## config.mk

```make
export PLATFORM = ihp-sg13g2
export DESIGN_NAME = rob_param
export DESIGN_NICKNAME = d
export VERILOG_FILES = /design/src/rtl/rob_param.sv
export SDC_FILE = /design/constraint.sdc
export NUM_CORES = 2
export LEC_CHECK = 0
export ABC_AREA = 1
export BUFFER_PORTS_ARGS = -buffer_cell sg13g2_buf_2
export CORE_UTILIZATION = 45
export DETAILED_ROUTE_END_ITERATION = 10
export SLEW_MARGIN = 25
export SYNTH_ARGS = -nofsm -noshare
export SYNTH_HDL_FRONTEND = slang
export SYNTH_SLANG_ARGS = --single-unit
```

## constraint.sdc

```tcl
create_clock -name clk_in -period 5.3 [get_ports clk_in]
set_input_delay 0.265 -clock clk_in [delete_from_list [all_inputs] [get_ports clk_in]]
set_output_delay 0.265 -clock clk_in [all_outputs]
set_load 0.02 [all_outputs]
```

## src/rtl/rob_param.sv

```systemverilog
// ============================================================================
// Module   : rob_param
// Purpose  : Parameterised in-order-commit reorder buffer with operand
//            lookup and bypass, branch flush and a blocking store handshake.
// Revision : 1.0  initial release
// ============================================================================
`default_nettype none

module rob_param #(
    parameter int DEPTH    = 16,
    parameter int DATA_W   = 32,
    parameter int ADDR_W   = 32,
    parameter int REG_W    = 5,
    parameter int WB_PORTS = 2,
    parameter int IDX_W    = $clog2(DEPTH)
) (
    input  logic                         clk_in,
    input  logic                         rst_n_in,
    input  logic                         rdy_in,
    input  logic                         alloc_en_in,
    input  logic [1:0]                   alloc_type_in,
    input  logic [REG_W-1:0]             alloc_dest_in,
    input  logic [ADDR_W-1:0]            alloc_pc_in,
    input  logic                         alloc_pred_in,
    input  logic [1:0]                   alloc_width_in,
    output logic                         alloc_ready_out,
    output logic [IDX_W-1:0]             alloc_tag_out,
    input  logic [WB_PORTS-1:0]          wb_en_in,
    input  logic [WB_PORTS*IDX_W-1:0]    wb_tag_in,
    input  logic [WB_PORTS*DATA_W-1:0]   wb_value_in,
    input  logic [WB_PORTS*ADDR_W-1:0]   wb_addr_in,
    input  logic [WB_PORTS-1:0]          wb_taken_in,
    input  logic [IDX_W-1:0]             qa_tag_in,
    input  logic [IDX_W-1:0]             qb_tag_in,
    output logic                         qa_ready_out,
    output logic                         qb_ready_out,
    output logic [DATA_W-1:0]            qa_value_out,
    output logic [DATA_W-1:0]            qb_value_out,
    output logic                         rf_en_out,
    output logic [REG_W-1:0]             rf_dest_out,
    output logic [DATA_W-1:0]            rf_value_out,
    output logic [IDX_W-1:0]             rf_tag_out,
    output logic                         bp_en_out,
    output logic                         bp_correct_out,
    output logic [ADDR_W-1:0]            bp_pc_out,
    output logic                         flush_out,
    output logic [ADDR_W-1:0]            flush_pc_out,
    output logic                         st_req_out,
    output logic [ADDR_W-1:0]            st_addr_out,
    output logic [DATA_W-1:0]            st_data_out,
    output logic [1:0]                   st_width_out,
    input  logic                         st_ack_in,
    output logic [IDX_W:0]               count_out
);

    localparam logic [IDX_W:0]   C_DEPTH    = (IDX_W+1)'(DEPTH);
    localparam logic [IDX_W:0]   C_CNT_ONE  = (IDX_W+1)'(1);
    localparam logic [IDX_W-1:0] C_IDX_ONE  = IDX_W'(1);
    localparam logic [1:0]       C_T_BRANCH = 2'd1;
    localparam logic [1:0]       C_T_STORE  = 2'd2;

    typedef enum logic [0:0] {
        IDLE    = 1'b0,
        ST_WAIT = 1'b1
    } st_state_t;

    st_state_t r_state;
    st_state_t w_state_nxt;

    logic [DEPTH-1:0]  r_busy;
    logic [DEPTH-1:0]  r_ready;
    logic [DEPTH-1:0]  r_pred;
    logic [DEPTH-1:0]  r_taken;
    logic [1:0]        r_type  [DEPTH];
    logic [REG_W-1:0]  r_dest  [DEPTH];
    logic [ADDR_W-1:0] r_pc    [DEPTH];
    logic [1:0]        r_width [DEPTH];
    logic [DATA_W-1:0] r_value [DEPTH];
    logic [ADDR_W-1:0] r_addr  [DEPTH];

    logic [IDX_W-1:0]  r_head;
    logic [IDX_W-1:0]  r_tail;
    logic [IDX_W:0]    r_count;

    logic [IDX_W-1:0]  w_wb_tag   [WB_PORTS];
    logic [DATA_W-1:0] w_wb_value [WB_PORTS];
    logic [ADDR_W-1:0] w_wb_addr  [WB_PORTS];
    logic [WB_PORTS-1:0] w_wb_hit;

    logic w_head_valid;
    logic w_commit_alu;
    logic w_commit_br;
    logic w_store_start;
    logic w_store_done;
    logic w_mispredict_now;
    logic w_retire;
    logic w_alloc_fire;

    generate
        for (genvar g = 0; g < WB_PORTS; g++) begin : g_wb_unpack
            assign w_wb_tag[g]   = wb_tag_in[g*IDX_W +: IDX_W];
            assign w_wb_value[g] = wb_value_in[g*DATA_W +: DATA_W];
            assign w_wb_addr[g]  = wb_addr_in[g*ADDR_W +: ADDR_W];
            // Writebacks to idle entries, or during a stall, are dropped.
            assign w_wb_hit[g]   = rdy_in & wb_en_in[g] & r_busy[w_wb_tag[g]];
        end
    endgenerate

    assign w_head_valid = r_busy[r_head] & r_ready[r_head];

    always_comb begin
        w_state_nxt   = r_state;
        w_commit_alu  = 1'b0;
        w_commit_br   = 1'b0;
        w_store_start = 1'b0;
        w_store_done  = 1'b0;
        if (rdy_in) begin
            case (r_state)
                IDLE: begin
                    if (w_head_valid) begin
                        case (r_type[r_head])
                            C_T_BRANCH: w_commit_br = 1'b1;
                            C_T_STORE: begin
                                w_store_start = 1'b1;
                                w_state_nxt   = ST_WAIT;
                            end
                            default:    w_commit_alu = 1'b1;
                        endcase
                    end
                end
                ST_WAIT: begin
                    if (st_ack_in) begin
                        w_store_done = 1'b1;
                        w_state_nxt  = IDLE;
                    end
                end
                default: w_state_nxt = IDLE;
            endcase
        end
    end

    assign w_mispredict_now = w_commit_br & (r_pred[r_head] != r_taken[r_head]);
    assign w_retire         = w_commit_alu | (w_commit_br & ~w_mispredict_now) | w_store_done;

    assign alloc_ready_out = (r_count < C_DEPTH) & ~w_mispredict_now;
    assign alloc_tag_out   = r_tail;
    assign w_alloc_fire    = rdy_in & alloc_en_in & alloc_ready_out;
    assign count_out       = r_count;

    always_comb begin
        qa_ready_out = r_busy[qa_tag_in] & r_ready[qa_tag_in];
        qa_value_out = r_value[qa_tag_in];
        for (int p = 0; p < WB_PORTS; p++) begin
            if (w_wb_hit[p] && (w_wb_tag[p] == qa_tag_in)) begin
                qa_ready_out = 1'b1;
                qa_value_out = w_wb_value[p];
            end
        end
    end

    always_comb begin
        qb_ready_out = r_busy[qb_tag_in] & r_ready[qb_tag_in];
        qb_value_out = r_value[qb_tag_in];
        for (int p = 0; p < WB_PORTS; p++) begin
            if (w_wb_hit[p] && (w_wb_tag[p] == qb_tag_in)) begin
                qb_ready_out = 1'b1;
                qb_value_out = w_wb_value[p];
            end
        end
    end

    // Control state, status bits and all registered outputs.
    always_ff @(posedge clk_in or negedge rst_n_in) begin
        if (!rst_n_in) begin
            r_state        <= IDLE;
            r_head         <= '0;
            r_tail         <= '0;
            r_count        <= '0;
            r_busy         <= '0;
            r_ready        <= '0;
            rf_en_out      <= 1'b0;
            rf_dest_out    <= '0;
            rf_value_out   <= '0;
            rf_tag_out     <= '0;
            bp_en_out      <= 1'b0;
            bp_correct_out <= 1'b0;
            bp_pc_out      <= '0;
            flush_out      <= 1'b0;
            flush_pc_out   <= '0;
            st_req_out     <= 1'b0;
            st_addr_out    <= '0;
            st_data_out    <= '0;
            st_width_out   <= 2'd0;
        end else begin
            rf_en_out <= 1'b0;
            bp_en_out <= 1'b0;
            flush_out <= 1'b0;
            if (rdy_in) begin
                r_state <= w_state_nxt;

                for (int p = 0; p < WB_PORTS; p++) begin
                    if (w_wb_hit[p]) begin
                        r_ready[w_wb_tag[p]] <= 1'b1;
                    end
                end

                if (w_alloc_fire) begin
                    r_busy[r_tail]  <= 1'b1;
                    r_ready[r_tail] <= 1'b0;
                    r_tail          <= r_tail + C_IDX_ONE;
                end

                if (w_commit_alu) begin
                    rf_en_out    <= 1'b1;
                    rf_dest_out  <= r_dest[r_head];
                    rf_value_out <= r_value[r_head];
                    rf_tag_out   <= r_head;
                end

                if (w_commit_br) begin
                    bp_en_out      <= 1'b1;
                    bp_correct_out <= ~w_mispredict_now;
                    bp_pc_out      <= r_pc[r_head];
                end

                if (w_store_start) begin
                    st_req_out   <= 1'b1;
                    st_addr_out  <= r_addr[r_head];
                    st_data_out  <= r_value[r_head];
                    st_width_out <= r_width[r_head];
                end

                if (w_store_done) begin
                    st_req_out <= 1'b0;
                end

                if (w_retire) begin
                    r_busy[r_head] <= 1'b0;
                    r_head         <= r_head + C_IDX_ONE;
                end

                case ({w_alloc_fire, w_retire})
                    2'b10:   r_count <= r_count + C_CNT_ONE;
                    2'b01:   r_count <= r_count - C_CNT_ONE;
                    default: r_count <= r_count;
                endcase

                // A mispredict discards every younger entry; it overrides the updates above.
                if (w_mispredict_now) begin
                    flush_out    <= 1'b1;
                    flush_pc_out <= r_addr[r_head];
                    r_busy       <= '0;
                    r_head       <= '0;
                    r_tail       <= '0;
                    r_count      <= '0;
                end
            end
        end
    end

    // Entry payload needs no reset: it is only read while the busy bit is set.
    always_ff @(posedge clk_in) begin
        if (rdy_in) begin
            for (int p = 0; p < WB_PORTS; p++) begin
                if (w_wb_hit[p]) begin
                    r_value[w_wb_tag[p]] <= w_wb_value[p];
                    r_addr[w_wb_tag[p]]  <= w_wb_addr[p];
                    r_taken[w_wb_tag[p]] <= wb_taken_in[p];
                end
            end
            if (w_alloc_fire) begin
                r_type[r_tail]  <= alloc_type_in;
                r_dest[r_tail]  <= alloc_dest_in;
                r_pc[r_tail]    <= alloc_pc_in;
                r_pred[r_tail]  <= alloc_pred_in;
                r_width[r_tail] <= alloc_width_in;
            end
        end
    end

endmodule

`default_nettype wire

```

Yosys cells after proc, flatten, opt, wreduce, memory -nomap -nowiden --
Memories as Yosys holds them, arrays and structs flattened. A register that Yosys moved wholly into a read port is not among the register bits. Cells that the tools add are included.
Word-level totals: memory bits (writable) 1680, register bits 215, memories kept 6, output and inout bits 252, input port bits 195
Memory list:
- r_addr | depth 16, bits a word 32, rd ports 1, clocked after memory_dff 0, wr ports 2, line 79 | logic [ADDR_W-1:0] r_addr [DEPTH];
- r_pc | depth 16, bits a word 32, rd ports 1, clocked after memory_dff 1, wr ports 1, line 76 | logic [ADDR_W-1:0] r_pc [DEPTH];
- r_value | depth 16, bits a word 32, rd ports 3, clocked after memory_dff 0, wr ports 2, line 78 | logic [DATA_W-1:0] r_value [DEPTH];
- r_dest | depth 16, bits a word 5, rd ports 1, clocked after memory_dff 1, wr ports 1, line 75 | logic [REG_W-1:0] r_dest [DEPTH];
- r_type | depth 16, bits a word 2, rd ports 1, clocked after memory_dff 0, wr ports 1, line 74 | logic [1:0] r_type [DEPTH];
- r_width | depth 16, bits a word 2, rd ports 1, clocked after memory_dff 1, wr ports 1, line 77 | logic [1:0] r_width [DEPTH];
Cells by class: multiplexer cells 91, add/subtract/negate cells 4, eq/ne operators 9, order comparisons 11, bitwise gates (word level) 23, reductions and logical operators 25
Operator list (number):
- $mux W16 | 12
- $mux W32 | 4
- $mux W1 | 51
- $bwmux W16 | 3
- $or A16 B16 Y16 | 3
- $bmux W1 S4 | 10
- $and A16 B16 Y16 | 2
- $not A16 Y16 | 2
- $lt A4 B5 Y1 const B | 6
- $reduce_and A2 Y1 | 9
- $demux W1 S4 | 4
- $eq A4 B4 Y1 | 4
- $ge A4 B1 Y1 const B | 4
- $mux W4 | 4
- $and A1 B1 Y1 | 12
- $pmux W5 S2 | 1
- $add A4 B1 Y4 const B | 2
- $logic_and A1 B1 Y1 | 8
- $reduce_bool A2 Y1 | 3
- $add A5 B1 Y5 const B | 1
- $lt A5 B5 Y1 const B | 1
- $mux W5 | 1
- $sub A5 B1 Y5 const B | 1
- $eq A2 B1 Y1 const B | 2
- 8 further kinds | 13

Depth between registers and ports, before layout --
depth after elaboration 15, gate-level depth with buffers 28

Worst setup path after synthesis --
Ideal clock, no wire load.
kind register to register, from reg r_head[0], to mem r_pc[11][31], buffers on the path 10, stages on the path, launching flop included 27, path slack 3.288 ns, required time 5.172 ns, period minus slack after synthesis 2.012 ns, arrival 1.883 ns, path through dfrbpq_1 buf_16 nor2_2 buf_16 nand2_2 nand2_1 nor2_1 nor2b_2 nor2_1 nand2_2 nand3_1 buf_4 nor2b_2 buf_8 nand2_2 buf_8 nand3_1 buf_8 inv_4 nand2_2 nor2_2 buf_8 nand2_2 buf_4 buf_16 buf_8 o21ai_1
On the way: cells in the longest elaborated chain, start to end 13, elaborated cells between the ends (all ways) 23, classes of those cells eq/ne (2); mux (15); bitwise (5); memory (1)
Ends and longest elaborated chain:
- from (decl) | line 81 | logic [IDX_W-1:0] r_head;
- from (signal assigned) | line 239 | r_head <= r_head + C_IDX_ONE;
- $mem_v2 Z16 W2 or $bmux W1 S4 (tied branches)
- $eq A2 B1 Y1 or $mux W1 (tied branches) | line 121, 109
- $mux W1 or $and A1 B1 Y1 (tied branches) | line 121, 109
- $mux W1 | line 120 | if (w_head_valid) begin
- $mux W1 | line 118 | case (r_state)
- $mux W1 | line 117 | if (rdy_in) begin
- $and A1 B1 Y1 (*) | line 142 | assign w_mispredict_now = w_commit_br & (r_pred[r_head] != r_taken[r_head]);
- $not A1 Y1 (*) | line 145 | assign alloc_ready_out = (r_count < C_DEPTH) & ~w_mispredict_now;
- $and A1 B1 Y1 (*) | line 145
- $and A1 B1 Y1 (*) | line 147 | assign w_alloc_fire = rdy_in & alloc_en_in & alloc_ready_out;
- $mux W1 (*) | line 271 | if (w_alloc_fire) begin
- $mux W1 (*) | line 263 | if (rdy_in) begin
- $mux W1 (implied by the code) (*) | line 274 | r_pc[r_tail] <= alloc_pc_in;
- to (decl) | line 76
Every way passes the cells marked *; elsewhere a longest branch is shown, timed or not. The select of a mux whose other input is x is not followed.

Worst setup path after layout --
from reg r_busy[11], to out qb_value_out[26]
On the way: cells in the longest elaborated chain, start to end 6, elaborated cells between the ends (all ways) 10, classes of those cells mux (6); bitwise (2); reduce/logical (2)
Ends and longest elaborated chain:
- from (decl) | line 70 | logic [DEPTH-1:0] r_busy;
- from (signal assigned) | line 179 | r_busy <= '0;
- from (signal, indexed assignment) | line 208 | r_busy[r_tail] <= 1'b1;
- from (signal, indexed assignment) | line 238 | r_busy[r_head] <= 1'b0;
- $bmux W1 S4 | line 105 | assign w_wb_hit[g] = rdy_in & wb_en_in[g] & r_busy[w_wb_tag[g]];
- $mux W1 (implied by the code) | line 105
- $and A1 B1 Y1 | line 105
- $logic_and A1 B1 Y1 | line 165 | if (w_wb_hit[p] && (w_wb_tag[p] == qb_tag_in)) begin
- $mux W32 | line 165
- $mux W32 (*) | line 165
- to (decl) | line 38 | output logic [DATA_W-1:0] qb_value_out,
Marks and branches as above.

==> results.cfg <==
[grt]
grt.busiest_layer = Metal2
grt_usage = 0.158
grt_start_max_net_pins = 17
grt_use_metal4 = 0.0215
remaining_overflow_grt = 0
initial_antenna_violation_count = 37
grt_pass1_wl_microns = 869000
grt_pass1_vias = 103000
grt_util_metal2 = 0.353
groute.layer.metal3.usage = 0.265

[drt]
wl_per_cell_microns = 38.6
metal4RoutedLength_microns = 64000
drc_errors = 0
dr_wl_metal3_microns = 283000
detail_route.wirelength.metal2_microns = 268000
postRouteWirelength_microns = 620000
drt-initial-drc-count = 10100
total_via_count_after_detailed_routing = 109000
avgViaCountPerCell = 6.78
detail-route-antenna-nets = 0
dr.pass1.iters = 5

[synth]
synth_cell_types = 37
synth_top_area_share = 0.483
synthesis.yosys.warnings = 1
synthesis.area_sq_um = 196000
ys_seq_area_frac = 0.483
flops_latches_synth = 1934
yosysMostFrequentCell = sg13g2_a21oi_1
netlist_top_cells_area = sg13g2_dfrbpq_1 (48%), sg13g2_a21oi_1 (10%), sg13g2_o21ai_1 (9.5%)
syn-mean-instance-area_sq_um = 14.8
synth.cells.most_frequent = sg13g2_a21oi_1 (2177), sg13g2_o21ai_1 (2064), sg13g2_dfrbpq_1 (1934)
post_synth_inst_count = 13300
postSynth.topFlopCell = sg13g2_dfrbpq_1
synth_area_leader_cell = sg13g2_dfrbpq_1

[placed_design]
dp_slack_ps = 1500
io_buffer_count = 446
dp.final_hpwl_microns = 480000
gp_congestion = 0.572
dpl-instance-area_sq_um = 209000

[critical_path]
ordered_cell_list_for_the_critical_path = a22oi_1, a21oi_1, or4_1, nand2_1, inv_2, nand2_1, inv_1, buf_1, buf_1, a21oi_1, a22oi_1, buf_2
cp_max_fo = 8
crit_slowest_cell = sg13g2_inv_1
crit_type = register to output pin
cp.buffers_inverters = 5
worst-endpoint-required_ps = 5040
timing.critical_path.from_type = register
max_stage_delay_ps = 700
critPathArrivalTime_ps = 3700
timing.critical_path.to_type = output pin
cpLargestDelayFamily = buffers and inverters

[clock_tree]
post-cts-setup-buffer-count = 0
cts_max_path_buffers = 4
h_tree_levels = 6
clock_tree.root_cell = sg13g2_buf_16
cts_num_sinks = 1934
ctsResizeCount = 0
cts.clk_slew.worst_paths_ps = 30
numCtsBuffers = 323
tritoncts = done
clock_latency_ps = 470

[sta]
drv_fanout = 1
clock_skew_ps = 18.7
fin_crit_ps = 3960
timing.final.max_slew_violations = 0
grt_setup_unrepaired = no
totalNegativeSetupSlack_ps = 0
final-setup-viol-count = 0
fmax_mhz = 252
worst-slew-pin-transition_ps = 1080
final_hold_violations = 0
timing.max_slew.rel_slack = 0.570
layout_worst_path_cycle_share = 0.748
layout_setup_ws_ps = 1340

[pwr]
irDropWorstVdd_mv = 8.37
leakagePower_uw = 14.1
power_report.internal_total_uw = 41200
power.switching_fraction = 0.273
power.share.clock = 0.249
p_comb_frac = 0.213
switching_power_uw = 15400
power.share.sequential = 0.538
power-per-cell-area_nw_per_um2 = 249

[cells_and_area]
post_route_cells_drive_above_1_share = 0.0570
flow.area_growth_from_synthesis_pct = 16.1
final_cell_area_sq_um = 228000
finish.net_count = 16200

[die]
floorplan.initialDensity = 0.452
num_io_pins = 447
core.rowCount = 174
num_tap_cells = 0
core_area_sq_um = 434000
die_area_sq_um = 483000
chip_width_microns = 695
die_h_microns = 695

[hold_path]
classification_of_the_worst_slack_hold_path = primary input to register

[run]
maxCapViolations = 0

[outcome]
run_status = complete, but fails checks
failed_checks = max-fanout violations
-- power groups by stage --
stage | logic (uW) | registers (uW) | clock network (uW)
after floorplan | 8240 | 29300 | 0
after global placement | 11500 | 30500 | 0
after detailed placement | 11700 | 30500 | 0
after CTS | 11900 | 30400 | 14000
after global routing | 13300 | 30900 | 14600
final | 12100 | 30500 | 14100
-- flip-flops by register name (all words and copies together), names as in the netlist, 16 cells and up --
register and flops:
bp_pc_out 32, flush_pc_out 32, r_addr 512, r_busy 16, r_dest 80, r_pc 512, r_pred 16, r_ready 16
r_taken 16, r_type 32, r_value 512, r_width 32, rf_value_out 32, st_addr_out 32, st_data_out 32
-- worst paths after layout --
kind | cells past startpoint | to | slack (ps) | from
hold reg to reg | 2 | r_pc[3][7]$_DFFE_PP_ | 290 | r_pc[3][7]$_DFFE_PP_
hold / removal | 4 | r_value[7][29]$_DFFE_PP_ | 130 | wb_value_in[61]
max in group asynchronous | 6 | st_data_out[15]$_DFFE_PN0P_ | 3830 | rst_n_in
min in group asynchronous | 1 | rf_dest_out[1]$_DFFE_PN0P_ | 300 | rst_n_in
setup reg to reg | 14 | r_value[13][17]$_DFFE_PP_ | 1370 | r_busy[11]$_DFFE_PN0P_
setup / recovery | 12 | qb_value_out[26] | 1340 | r_busy[11]$_DFFE_PN0P_
-- layer usage --
| metal | share of wire | vias to the layer above |
|---|---|---|
| Metal5 | 0.0072 | - |
| Metal4 | 0.10 | 328 |
| Metal2 | 0.43 | 51000 |
| Metal1 | - | 51000 |
| Metal3 | 0.46 | 6563 |
-- worst reg2reg max path: stages, from the launching register on --
cell and delay (ps):
sg13g2_dfrbpq_1 260, sg13g2_a22oi_1 110, sg13g2_a21oi_1 80, sg13g2_nor4_1 70
sg13g2_nor3_1 280, sg13g2_nand2_1 210, sg13g2_nor2_1 580, sg13g2_buf_1 300
sg13g2_buf_1 310, sg13g2_nor2_1 410, sg13g2_buf_1 380, sg13g2_buf_1 310
sg13g2_nand2_1 80, sg13g2_o21ai_1 50, sg13g2_dlygate4sd3_1 380
-- what timing repair did --
item	4_1_cts	5_1_grt
hold buffers	181	1
endpoints found under the hold margin	415	2
setup endpoints to repair	0	0
-- area by class of cell --
cell class / count / area [sq um]
flip-flops and latches: 1934 / 94700
repair buffers: 2553 / 21000
inverters: 500 / 2810
multi-input cells: 9020 / 81300
clock inverters: 1 / 7.26
tie cells: 1712 / 12400
clock buffers: 337 / 15300
fillers: 24900 / 206000
diodes: 12 / 65.3
-- layout by cell type (no fill, tap or decap), drive strengths merged, types with 18 or more instances in the layout --
| master | instances |
|---|---|
| dfrbpq | 1934 |
| inv | 501 |
| mux2 | 128 |
| or4 | 65 |
| nor4 | 44 |
| dlygate4sd3 | 182 |
| buf | 2708 |
| o21ai | 2064 |
| nor2b | 34 |
| nor3 | 23 |
| a22oi | 1019 |
| nand2 | 1812 |
| a21o | 145 |
| nor2 | 989 |
| tiehi | 1712 |
| nand3 | 457 |
| a21oi | 2181 |
| xor2 | 18 |
-- metrics by stage --
step	hold WS [ps]	std cells	power (uW)	utilization
after global routing	1.92	16100	58700	0.525
after global placement	277	15500	42000	0.482
after CTS	6.49	16100	56300	0.524
after floorplan	265	15000	37600	-
final	133	16100	56700	0.525
after detailed placement	281	15500	42200	0.482
-- kinds of logic after synthesis --
| family | count (synthesis) | synth area share |
|---|---|---|
| AOI/OAI and AO/OA | 5418 | 0.263 |
| xor gates and xnor gates | 19 | 0.00141 |
| and+or+nand+nor | 3455 | 0.138 |
| DFF | 1934 | 0.483 |
| other | 1 | 0.0000370 |
| buffers and inverters | 2317 | 0.102 |
| muxes | 128 | 0.0118 |
Power figures use the tool's default switching activity.
